--- config.mk ---
export PLATFORM = ihp-sg13g2
export DESIGN_NAME = dfe_seq_ctrl_flat
export DESIGN_NICKNAME = d
export VERILOG_FILES = /design/src/rtl/dfe_seq_ctrl_if.sv /design/src/rtl/dfe_seq_ctrl.sv /design/src/flat_wrapper.sv
export SDC_FILE = /design/constraint.sdc
export NUM_CORES = 1
export LEC_CHECK = 0
export BUFFER_PORTS_ARGS = -buffer_cell sg13g2_buf_2
export CELL_PAD_IN_SITES_DETAIL_PLACEMENT = 1
export CELL_PAD_IN_SITES_GLOBAL_PLACEMENT = 2
export CORE_UTILIZATION = 40
export CTS_BUF_LIST = sg13g2_buf_8
export CTS_CLUSTER_SIZE = 8
export DETAILED_ROUTE_END_ITERATION = 8
export MAX_ROUTING_LAYER = Metal4
export PLACE_DENSITY_LB_ADDON = 0.08
export RECOVER_POWER = 25
export SYNTH_ARGS = -nofsm -noshare
export SYNTH_HDL_FRONTEND = slang
export SYNTH_SLANG_ARGS = --single-unit
--- constraint.sdc ---
create_clock -name CLK -period 2.4 [get_ports CLK]
set_input_delay 0.24 -clock CLK [delete_from_list [all_inputs] [get_ports CLK]]
set_output_delay 0.24 -clock CLK [all_outputs]
set_load 0.1 [all_outputs]
--- src/rtl/dfe_seq_ctrl_if.sv ---
// Coefficient-bank write handshake between the DFE sequencer
// and the notch coefficient store.
interface dfe_seq_ctrl_if #(
    parameter int COEF_AW = 3
);
    logic               coef_we;
    logic [COEF_AW-1:0] coef_addr;
    logic               coef_ack;

    modport master (
        output coef_we,
        output coef_addr,
        input  coef_ack
    );

    modport slave (
        input  coef_we,
        input  coef_addr,
        output coef_ack
    );
endinterface

--- src/rtl/dfe_seq_ctrl.sv ---
// DFE chain sequencer: input/FD strobes, notch enable and the
// pause/drain/coefficient-reload/flush reconfiguration sequence.
module dfe_seq_ctrl #(
    parameter int IN_DIV   = 2,
    parameter int L        = 2,
    parameter int M        = 3,
    parameter int PH_W     = 2,
    parameter int PIPE_LAT = 4,
    parameter int NUM_COEF = 6,
    parameter int COEF_AW  = 3,
    parameter int ACK_TMO  = 15
) (
    input  logic            CLK,
    input  logic            RST,
    input  logic            enable,
    input  logic            cfg_start,
    dfe_seq_ctrl_if.master  coef,
    output logic            in_stb,
    output logic            fd_valid,
    output logic [PH_W-1:0] fd_phase,
    output logic            notch_en,
    output logic            flush,
    output logic            cfg_busy,
    output logic            cfg_done,
    output logic            cfg_err,
    output logic [2:0]      state
);

    localparam int DIV_W = (IN_DIV > 2) ? $clog2(IN_DIV) : 1;
    localparam int DRN_W = (PIPE_LAT > 2) ? $clog2(PIPE_LAT) : 1;
    localparam int TMO_W = (ACK_TMO > 2) ? $clog2(ACK_TMO) : 1;

    localparam logic [DIV_W-1:0]   DIV_LAST  = DIV_W'(IN_DIV - 1);
    localparam logic [DRN_W-1:0]   DRN_LAST  = DRN_W'(PIPE_LAT - 1);
    localparam logic [TMO_W-1:0]   TMO_LAST  = TMO_W'(ACK_TMO - 1);
    localparam logic [COEF_AW-1:0] ADDR_LAST = COEF_AW'(NUM_COEF - 1);
    localparam logic [PH_W-1:0]    STEP      = PH_W'(L);
    localparam logic [PH_W-1:0]    WRAP_AT   = PH_W'(M - L);

    typedef enum logic [2:0] {
        S_IDLE  = 3'd0,
        S_RUN   = 3'd1,
        S_DRAIN = 3'd2,
        S_LOAD  = 3'd3,
        S_FLUSH = 3'd4
    } state_t;

    state_t state_q;
    state_t state_d;

    logic [DIV_W-1:0]   div_q;
    logic [DRN_W-1:0]   drain_q;
    logic [TMO_W-1:0]   tmo_q;
    logic [COEF_AW-1:0] addr_q;
    logic [PH_W-1:0]    acc_q;
    logic [PH_W-1:0]    phase_q;
    logic               pend_q;
    logic               fdv_q;
    logic               notch_q;
    logic               done_q;
    logic               err_q;

    logic stb_hit;
    logic wrap;
    logic drain_last;
    logic ack_hit;
    logic ack_last;
    logic tmo_hit;

    // acc + L >= M  <=>  acc >= M - L, keeps the math in PH_W bits
    assign stb_hit    = (state_q == S_RUN) && (div_q == DIV_LAST);
    assign wrap       = acc_q >= WRAP_AT;
    assign drain_last = (state_q == S_DRAIN) && (drain_q == DRN_LAST);
    assign ack_hit    = (state_q == S_LOAD) && coef.coef_ack;
    assign ack_last   = ack_hit && (addr_q == ADDR_LAST);
    assign tmo_hit    = (state_q == S_LOAD) && !coef.coef_ack
                        && (tmo_q == TMO_LAST);

    always_ff @(posedge CLK) begin
        if (RST) begin
            state_q <= S_IDLE;
        end else begin
            state_q <= state_d;
        end
    end

    always_comb begin
        state_d = state_q;
        unique case (state_q)
            S_IDLE: begin
                if (cfg_start) begin
                    state_d = S_LOAD;
                end else if (enable) begin
                    state_d = S_RUN;
                end
            end
            S_RUN: begin
                if (cfg_start || !enable) begin
                    state_d = S_DRAIN;
                end
            end
            S_DRAIN: begin
                if (drain_last) begin
                    state_d = pend_q ? S_LOAD : S_IDLE;
                end
            end
            S_LOAD: begin
                if (ack_last) begin
                    state_d = S_FLUSH;
                end else if (tmo_hit) begin
                    state_d = S_IDLE;
                end
            end
            S_FLUSH: state_d = S_IDLE;
            default: state_d = S_IDLE;
        endcase
    end

    always_comb begin
        in_stb         = stb_hit;
        coef.coef_we   = 1'b0;
        coef.coef_addr = '0;
        flush          = 1'b0;
        cfg_busy       = 1'b0;
        unique case (state_q)
            S_DRAIN: cfg_busy = pend_q;
            S_LOAD: begin
                coef.coef_we   = 1'b1;
                coef.coef_addr = addr_q;
                cfg_busy       = 1'b1;
            end
            S_FLUSH: begin
                flush    = 1'b1;
                cfg_busy = 1'b1;
            end
            default: ;
        endcase
    end

    always_ff @(posedge CLK) begin
        if (RST) begin
            div_q   <= '0;
            drain_q <= '0;
            tmo_q   <= '0;
            addr_q  <= '0;
            acc_q   <= '0;
            phase_q <= '0;
            pend_q  <= 1'b0;
            fdv_q   <= 1'b0;
            notch_q <= 1'b0;
            done_q  <= 1'b0;
            err_q   <= 1'b0;
        end else begin
            if ((state_q == S_RUN) && (state_d == S_RUN)) begin
                div_q <= stb_hit ? '0 : div_q + 1'b1;
            end else begin
                div_q <= '0;
            end

            if ((state_q == S_DRAIN) && (state_d == S_DRAIN)) begin
                drain_q <= drain_q + 1'b1;
            end else begin
                drain_q <= '0;
            end

            if ((state_q == S_LOAD) && (state_d == S_LOAD)) begin
                addr_q <= ack_hit ? addr_q + 1'b1 : addr_q;
                tmo_q  <= ack_hit ? '0 : tmo_q + 1'b1;
            end else begin
                addr_q <= '0;
                tmo_q  <= '0;
            end

            if ((state_q == S_RUN) && cfg_start) begin
                pend_q <= 1'b1;
            end else if (state_d == S_IDLE) begin
                pend_q <= 1'b0;
            end

            // a timed-out reload leaves the accumulator untouched
            if (stb_hit) begin
                acc_q <= wrap ? acc_q - WRAP_AT : acc_q + STEP;
            end else if ((state_q == S_FLUSH)
                         || ((state_q == S_DRAIN) && (state_d == S_IDLE))) begin
                acc_q <= '0;
            end

            fdv_q   <= stb_hit && wrap;
            phase_q <= (stb_hit && wrap) ? acc_q - WRAP_AT : '0;
            notch_q <= fdv_q;
            done_q  <= state_q == S_FLUSH;
            err_q   <= tmo_hit;
        end
    end

    assign fd_valid = fdv_q;
    assign fd_phase = phase_q;
    assign notch_en = notch_q;
    assign cfg_done = done_q;
    assign cfg_err  = err_q;
    assign state    = state_q;

endmodule

--- src/flat_wrapper.sv ---
// flat-port wrapper written by rule: the top's interface ports become plain ports
module dfe_seq_ctrl_flat 
#(
    parameter int IN_DIV   = 2,
    parameter int L        = 2,
    parameter int M        = 3,
    parameter int PH_W     = 2,
    parameter int PIPE_LAT = 4,
    parameter int NUM_COEF = 6,
    parameter int COEF_AW  = 3,
    parameter int ACK_TMO  = 15
)
  (CLK, RST, enable, cfg_start, in_stb, fd_valid, fd_phase, notch_en, flush, cfg_busy, cfg_done, cfg_err, state, coef_coef_we, coef_coef_addr, coef_coef_ack);
  dfe_seq_ctrl_if #(.COEF_AW(COEF_AW)) coef_i ();
  input  logic CLK;
  input  logic RST;
  input  logic enable;
  input  logic cfg_start;
  output logic in_stb;
  output logic fd_valid;
  output logic [PH_W-1:0] fd_phase;
  output logic notch_en;
  output logic flush;
  output logic cfg_busy;
  output logic cfg_done;
  output logic cfg_err;
  output logic [2:0] state;
  output wire logic [$bits(coef_i.coef_we)-1:0] coef_coef_we;
  output wire logic [$bits(coef_i.coef_addr)-1:0] coef_coef_addr;
  input wire logic [$bits(coef_i.coef_ack)-1:0] coef_coef_ack;
  assign coef_coef_we = coef_i.coef_we;
  assign coef_coef_addr = coef_i.coef_addr;
  assign coef_i.coef_ack = coef_coef_ack;
  dfe_seq_ctrl #(.IN_DIV(IN_DIV), .L(L), .M(M), .PH_W(PH_W), .PIPE_LAT(PIPE_LAT), .NUM_COEF(NUM_COEF), .COEF_AW(COEF_AW), .ACK_TMO(ACK_TMO)) u_core (.CLK(CLK), .RST(RST), .enable(enable), .cfg_start(cfg_start), .coef(coef_i), .in_stb(in_stb), .fd_valid(fd_valid), .fd_phase(fd_phase), .notch_en(notch_en), .flush(flush), .cfg_busy(cfg_busy), .cfg_done(cfg_done), .cfg_err(cfg_err), .state(state));
endmodule
# Yosys cells after proc, flatten, opt, wreduce, memory -nomap -nowiden
# Index checks and enable logic that the tools add are counted.
classes:
  add_sub_neg: 6
  order_cmp: 1
  muxes: 17
  n_reduce_logical: 26
  n_eq_ne: 10
  bitwise_logic: 4
ops:
  columns: ["op", "count"]
  rows:
  - ["3-bit two-way mux", 7]
  - ["3-bit by 2-bit equality test with 1-bit output, second input constant", 4]
  - ["1-bit logical AND", 12]
  - ["3-bit one-hot mux with 4 select lines", 1]
  - ["2-bit two-way mux", 4]
  - ["2-bit OR reduction", 4]
  - ["3-bit by 1-bit equality test with 1-bit output, second input constant", 2]
  - ["3-bit equality test, second input constant", 2]
  - ["3-bit logical NOT", 2]
  - ["3-bit OR reduction", 2]
  - ["4-bit by 1-bit adder with 4-bit output, second input constant", 1]
  - ["4-bit equality test, second input constant", 1]
  - ["1-bit two-way mux", 4]
  - ["1-bit inverter", 4]
  - ["2-bit nonzero test", 2]
  - ["3-bit by 1-bit adder with 3-bit output, second input constant", 1]
  - ["2-bit by 1-bit adder with 2-bit output, second input constant", 1]
  - ["2-bit adder, second input constant", 1]
  - ["2-bit equality test, second input constant", 1]
  - ["2-bit by 1-bit greater-or-equal comparator with 1-bit output, second input constant", 1]
  - ["1-bit logical NOT", 2]
  - ["1-bit logical OR", 2]
  - ["1-bit one-hot mux with 2 select lines", 1]
  - ["2-bit by 1-bit subtractor with 2-bit output, second input constant", 1]
  - ["1-bit adder, second input constant", 1]
word_totals:
  out_inout_bits: 16
  register_bits: 22

# Logic depth before layout (Yosys ltp)
# Gate-level depths: netlist of the first run.
depth:
  ltp_word: 11
  ltp_mapped: 5
  mapped_depth_nobuf: 5

# Worst setup path after synthesis of the first run
# OpenSTA, ideal clock, no wires.
synth_timing:
  path_kind: "reg-to-output"
  startpoint: "register u_core.state_q[1], in the netlist u_core.state[1]"
  endpoint: "output port coef_coef_addr[0]"
  required_time_ps: 2160
  arrival_ps: 1578
  path_stages_with_launch: 4
  path_slack_ps: 582
  cell_sequence: "dfrbpq_1 nand3b_1 inv_1 and2_1"
synth_via:
  elab_chain_cells: 2
synth_rtl:
  columns: ["item", "line", "text"]
  rows:
  - ["from (decl)", "dfe_seq_ctrl.sv:48", "state_t state_q;"]
  - ["from (signal assigned)", "dfe_seq_ctrl.sv:83", "state_q <= state_d;"]
  - ["3-bit by 2-bit equality test with 1-bit output", "dfe_seq_ctrl.sv:125", "unique case (state_q)"]
  - ["3-bit two-way mux", "dfe_seq_ctrl.sv:125", null]
  - ["to (decl)", "flat_wrapper.sv:29", "output wire logic [$bits(coef_i.coef_addr)-1:0] coef_coef_addr;"]
# Every way passes these cells.

# Worst setup path in the final report of the first run
layout_timing:
  startpoint: "register u_core.state_q[0], in the netlist u_core.state[0]"
  endpoint: "output port coef_coef_addr[1]"
# Same word-level chain as after synthesis.

==> results of run 1 <==
power by group:
part	internal, mW	switching (mW)
registers	0.505	0.00624
logic	0.0148	0.0451
clock network	0.156	0.0929
cells by family after synthesis:
family                 count (synthesis)  share of synthesized area
other                                  1                    0.00376
AO/OA/AOI/OAI                         14                     0.0762
XOR/XNOR                               4                     0.0301
AND/OR/NAND/NOR                       60                      0.291
buffers and inverters                 13                     0.0405
flip-flops                            22                      0.559
metrics by stage:
| step | area, µm² | util |
|---|---|---|
| floorplan | 2080 | - |
| global placement | 2260 | 0.481 |
| detailed placement | 2260 | 0.481 |
| CTS | 2390 | 0.508 |
| global route | 2380 | 0.505 |
| finish | 2380 | 0.505 |
sequential cells by signal (all words and copies together) (netlist names):
signal	count
u_core.acc_q	2
u_core.addr_q	3
u_core.cfg_done	1
u_core.cfg_err	1
u_core.div_q	1
u_core.drain_q	2
u_core.fd_phase	2
u_core.fd_valid	1
u_core.notch_en	1
u_core.pend_q	1
u_core.state	3
u_core.tmo_q	4
area by class of cell:
type	instances	share of cell area
Timing Repair Buffer	22	0.0779
Sequential cell	22	0.454
Multi-Input combinational cell	78	0.321
Tie cell	22	0.0672
Inverter	11	0.0260
Clock inverter	2	0.00458
Clock buffer	5	0.0497
worst max path at each step:
stage	slack, ps	end	depth (start not counted)	start
final	990	coef_coef_addr[1]	5	u_core.state[0]
after global routing	880	coef_coef_addr[1]	5	u_core.state[0]
after CTS	970	coef_coef_addr[1]	5	u_core.state[0]
after detailed placement	1130	u_core.tmo_q[2]	5	u_core.state[0]
after global placement	1140	coef_coef_addr[1]	5	u_core.state[0]
after floorplan	580	coef_coef_addr[0]	3	u_core.state[1]
worst max-delay path, delay by kind of cell (launching register included):
kind,cells,cell delay [ps]
buffers and inverters,3,480
flip-flops,1,260
AND/OR/NAND/NOR,2,290
layout by cell type, fill, tap and decap left out, types with 4 or more instances in the layout:
master / count
nand2b_1: 4
inv_1: 12
nand2_1: 12
a21oi_1: 9
dfrbpq_1: 22
buf_1: 8
nor2_1: 10
buf_2: 14
tiehi: 22
buf_8: 5
nand3_1: 4
nor3_1: 6
nor4_1: 7
routing by layer:
layer,global-route usage,up-vias
Metal5,-,-
Metal4,0,0
Metal3,0.0708,17
Metal2,0.130,376
Metal1,-,483
==> metrics.md, run 1 <==
| Metric | Value |
|---|---|
| Initial Utilization | `0.410` |
| CP endpoint kind | `output port` |
| Worst slew pin tran | `419 ps` |
| First-pass GRT wire length | `approximately 5600 µm` |
| Crit-path max cell delay | `260 ps` |
| Synth top area cells | `dfrbpq_1 (56%), nand2_1 (4.5%), a21oi_1 (4.2%)` |
| TritonCTS clock tree | `built` |
| Clock Skew | `1.55 ps` |
| Cts bufs inserted | `5` |
| IO Pins | `21` |
| Area of the multi-input gates | `around 760 µm²` |
| Design Power | `roughly 0.82 mW` |
| Non-Filler Instances | `~160` |
| Worst Slack Setup Final | `about 990 ps` |
| Vias in the first global route | `~920` |
| FF-to-FF path depth | `5` |
| Top-count cell post-synth | `dfrbpq_1` |
| Mapped cell area | `about 1900 µm²` |
| WL Metal2 | `1950 µm` |
| PortBufs | `20` |
| Initial antenna violation count | `0` |
| Kind of start point of the critical path | `flip-flop` |
| Core ar. | `4700 µm²` |
| Worst-path cell chain | `buf_1 -> nand3b_1 -> inv_1 -> and2_1 -> buf_2` |
| Worst Hold Path Cells | `1` |
| Die area | `approximately 11000 µm²` |
| Final period util | `0.588` |
| Top cell type's share of synthesized area | `0.559` |
| Total leakage power | `about 140 nW` |
| Share of cells above drive strength 1 | `0.142` |
| Hold EP | `u_core.div_q` |
| Unrepaired setup endpoints after global routing | `false` |
| Slowest stage cell, crit path | `dfrbpq_1` |
| Launch point of the worst reg-to-reg path | `u_core.state[0]` |
| Max-fanout violation count | `0` |
| Std-Cell Rows | `18` |
| Final antenna diode count | `0` |
| Sequential share of the synthesized area | `0.559` |
| FF+latch area | `between 1000 and 1500 µm²` |
| Synth cell count leaders | `dfrbpq_1 (22), nand2_1 (12), inv_1 (10)` |
| H-Tree Depth | `2` |
| Clk Latency, worst-skew pair | `140 ps` |
| R2R Setup Slk | `between 1000 and 1500 ps` |
| Fin. Hold Viols | `0` |
| First-pass detailed-route iteration total | `4` |
| Post-Route WL | `roughly 3400 µm` |
| Hpwl dp | `2680 µm` |
| Status | `complete, no violations` |
| Gpl congestion | `between 0.6 and 0.7` |
| Hold WC Path Type | `reg2reg` |
| CTS sink cnt | `22` |
| Die width | `around 100 µm` |
| # DRC | `0` |
| Highest Signal Layer | `Metal4` |
| Pin count of the biggest net entering global routing | `9` |
| Synth Area per Inst | `16.9 µm²` |
| Number of max-cap violations | `0` |
| Total track usage | `0.0672` |
| TAP cells | `0` |
| Resize count post-CTS | `0` |
| Total negative slack | `0 ps` |
| Worst rel slew slack | `0.833` |
| Top FF cell, synth | `dfrbpq_1` |
| Final #Nets | `approximately 170` |
| Filler cells | `roughly 340` |
| WP data arrival | `around 1200 ps` |
| Fin Hold WS | `around 260 ps` |
| GRT overflow | `0` |
| Hold_buf cts | `0` |
| Metal3 WL post-DR | `1410 µm` |
| Post-CTS setup buffers | `0` |
| Final setup violation count | `0` |
| Power Density | `~350 nW/µm²` |
| Synth unique cells | `28` |
| Max Slew Vio Count | `0` |
| Area growth, synth to finish | `23.1%` |
| WL/cell | `between 20 and 25 µm` |
| Largest area contributor in the netlist | `dfrbpq_1` |
| Vias | `just under 900` |
| Crit Path Class | `reg2out` |
| Via density | `5.41` |
| Die height | `between 100 and 150 µm` |
| CTS Buffer Depth | `2` |
| Max Clk Rate | `between 700 and 800 MHz` |
| Antenna-violating nets left | `0` |
| Worst Path Max Fanout | `8` |
| CTS root buffer | `buf_8` |
| Metal4 wirelength from detailed routing | `just under 70 µm` |
| Warnings, synthesis | `1` |
| Placed cells | `~160` |
| Pre-CTS setup slack | `around 1100 ps` |
| Synthesis-stage register bit count | `22` |
| First DRT Iteration DRCs | `58` |
| Synth Instances | `around 110` |
| RR Endpoint | `u_core.tmo_q[2]` |
| CP Data Required Time | `2160 ps` |
| Min Tclk post-route | `around 1400 ps` |
| HP Start | `u_core.div_q` |
| Clock Pin Slew Worst Setup and Hold Paths | `30 ps` |
| Worst VDD drop | `between 0.001 and 0.0015 V` |
(Power assumes the default switching activity.)
==> run 2, diff against run 1 <==
--- a/config.mk
+++ b/config.mk
@@ -8,7 +8,7 @@
 export BUFFER_PORTS_ARGS = -buffer_cell sg13g2_buf_2
 export CELL_PAD_IN_SITES_DETAIL_PLACEMENT = 1
 export CELL_PAD_IN_SITES_GLOBAL_PLACEMENT = 2
-export CORE_UTILIZATION = 40
+export CORE_UTILIZATION = 37
 export CTS_BUF_LIST = sg13g2_buf_8
 export CTS_CLUSTER_SIZE = 8
 export DETAILED_ROUTE_END_ITERATION = 8
==> constraint.sdc (replaced) <==
create_clock -name CLK -period 1.4 [get_ports CLK]
set_input_delay 0.14 -clock CLK [delete_from_list [all_inputs] [get_ports CLK]]
set_output_delay 0.14 -clock CLK [all_outputs]
set_load 0.1 [all_outputs]
==> metrics.md, run 2 (synthesis gave the netlist of run 1 again) <==
| Metric | Value |
|---|---|
| Status | `complete, no violations` |
| WP data arrival | `1010 ps (-160 ps)` |
| CP Data Required Time | `1260 ps (-900 ps)` |
| Number of max-cap violations | `0 (unchanged)` |
| Crit Path Class | `reg2out` |
| Worst-path cell chain | `nor2_2 -> nand3_1 -> inv_2 -> buf_2` |
| Hold WC Path Type | `in2reg` |
| Hpwl dp | `2740 µm (+2.1%)` |
| Max Slew Vio Count | `0 (unchanged)` |
| Final period util | `0.819` |
| PortBufs | `20 (unchanged)` |
| Resize count post-CTS | `0 (unchanged)` |
| IO Pins | `21 (unchanged)` |
| Kind of start point of the critical path | `flip-flop` |
| CTS sink cnt | `22 (unchanged)` |
| Area growth, synth to finish | `24.0%` |
| Gpl congestion | `0.616 (+1.3%)` |
| CP endpoint kind | `output port` |
| WP buf/inv | `2 (-1)` |
| Most common cell after layout, fill and taps aside | `tiehi` |
| Vias in the first global route | `949 (+2.9%)` |
| Worst VDD drop | `0.00308 V (+120%)` |
| Reg with most FFs | `u_core.tmo_q` |
| H-Tree Depth | `2 (unchanged)` |
| CTS Buffer Depth | `2 (unchanged)` |
| Clock Skew | `3.29 ps (+1.73 ps)` |
| Final antenna diode count | `0 (unchanged)` |
| Worst slew pin tran | `423 ps (+4.09 ps)` |
| Worst Path Max Fanout | `8 (unchanged)` |
| First-pass GRT wire length | `5570 µm (-0.27%)` |
| Kind of cell adding the most delay to the critical path | `simple AND/OR/NAND/NOR gates` |
| Core ar. | `4870 µm² (+3.5%)` |
| Die area | `11500 µm² (+5.4%)` |
| WL/cell | `20.8 µm (-1.5%)` |
| Worst rel slew slack | `0.831 (-0.00163)` |
| Total track usage | `0.0625 (-0.00470)` |
| Die height | `107 µm (+2.6%)` |
| Vias | `828 (-5.5%)` |
| CTS root buffer | `buf_8` |
| Min Tclk post-route | `1150 ps` |
| Total leakage power | `146 nW (+7.0%)` |
| Crit-path max cell delay | `250 ps (about the same)` |
| Final Core Density | `0.491 (-0.0136)` |
| GRT overflow | `0 (unchanged)` |
| Slowest stage cell, crit path | `nand3_1` |
| Initial Utilization | `0.396 (-0.0138)` |
| First DRT Iteration DRCs | `22 (-62%)` |
| Hold_buf cts | `0 (unchanged)` |
| Unrepaired setup endpoints after global routing | `false` |
| Antenna-violating nets left | `0 (unchanged)` |
| Fin. Hold Viols | `0 (unchanged)` |
| Max-fanout violation count | `0 (unchanged)` |
| Design Power | `1.41 mW (+72%)` |
| Clock Pin Slew Worst Setup and Hold Paths | `30 ps (about the same)` |
| Std-Cell Rows | `18 (unchanged)` |
| Via density | `5.08 (-6.1%)` |
| Max Clk Rate | `between 800 and 900 MHz` |
| Cts bufs inserted | `5 (unchanged)` |
| Post-Route WL | `3390 µm (-0.88%)` |
| Die width | `107 µm (+2.6%)` |
| TAP cells | `0 (unchanged)` |
| Fin area | `2390 µm² (+0.69%)` |
| Share of cells above drive strength 1 | `0.172 (+0.0298)` |
| Clk Latency, worst-skew pair | `140 ps (about the same)` |
| Worst Slack Setup Final | `253 ps (-736 ps)` |
| Pre-CTS setup slack | `279 ps (-853 ps)` |
| Initial antenna violation count | `0 (unchanged)` |
| Post-CTS setup buffers | `0 (unchanged)` |
| Most frequent cells in the layout | `tiehi (22), dfrbpq_1 (19), inv_1 (12), nand2_1 (12), buf_2 (12)` |
| # DRC | `0 (unchanged)` |
| TritonCTS clock tree | `built` |
| DP Area | `2270 µm² (+0.48%)` |
| Largest register FFs | `4 (unchanged)` |
| Pin count of the biggest net entering global routing | `9 (unchanged)` |
| Final setup violation count | `0 (unchanged)` |
| First-pass detailed-route iteration total | `2 (-2)` |
| Final #Nets | `167 (unchanged)` |
| Power Density | `589 nW/µm² (+70%)` |
[run 2: cell count changes in the layout (fill, tap and decap cells not counted)]
| cell | before | now |
|---|---|---|
| and2_1 | 3 | 1 |
| inv_2 | 1 | 2 |
| dfrbpq_1 | 22 | 19 |
| and2_2 | 0 | 2 |
| buf_2 | 14 | 12 |
| buf_1 | 8 | 10 |
| nor2_1 | 10 | 9 |
| dfrbpq_2 | 0 | 3 |
| nor2_2 | 1 | 2 |
[run 2: worst register-to-register path: stages, from the launching register on]
cell      delay [ps]
dfrbpq_1         220
nor2_2            60
nand4_1          250
a221oi_1         300
nor4_1            90
[run 2: final timing paths]
| kind | start | endpoint | slack (ps) | cells past startpoint |
|---|---|---|---|---|
| max reg2reg | u_core.tmo_q[0] | u_core.drain_q[1] | 360 | 4 |
| min | RST | u_core.notch_en | 180 | 2 |
| max | u_core.state[1] | in_stb | 250 | 4 |
| min reg2reg | u_core.fd_valid | u_core.notch_en | 270 | 1 |
[run 2: layout make-up]
| cell class | count | area (µm²) |
|---|---|---|
| Multi-Input combinational cell | 78 | 769 |
| Fill cell | 355 | 2470 |
| Tie cell | 22 | 160 |
| Sequential cell | 22 | 1080 |
| Clock inverter | 3 | 16.3 |
| Inverter | 11 | 63.5 |
| Clock buffer | 5 | 118 |
| Timing Repair Buffer | 22 | 181 |
[run 2: layer usage]
layer	track usage	wire [µm]
Metal5	-	0
Metal4	0	0
Metal3	0.0724	1440
Metal2	0.112	1960
[run 2: through the flow]
step | TNS, ps | hold WS (ps) | std cells
4_1_cts | 0 | 185 | 163
2_1_floorplan | -10.6 | 199 | 135
3_3_place_gp | 0 | 263 | 155
3_5_place_dp | 0 | 263 | 155
5_1_grt | 0 | 195 | 163
6_report | 0 | 183 | 163
[run 2: power by group]
group | switching, mW | internal (mW)
clock | 0.158 | 0.270
combinational | 0.0772 | 0.0250
sequential | 0.0100 | 0.868
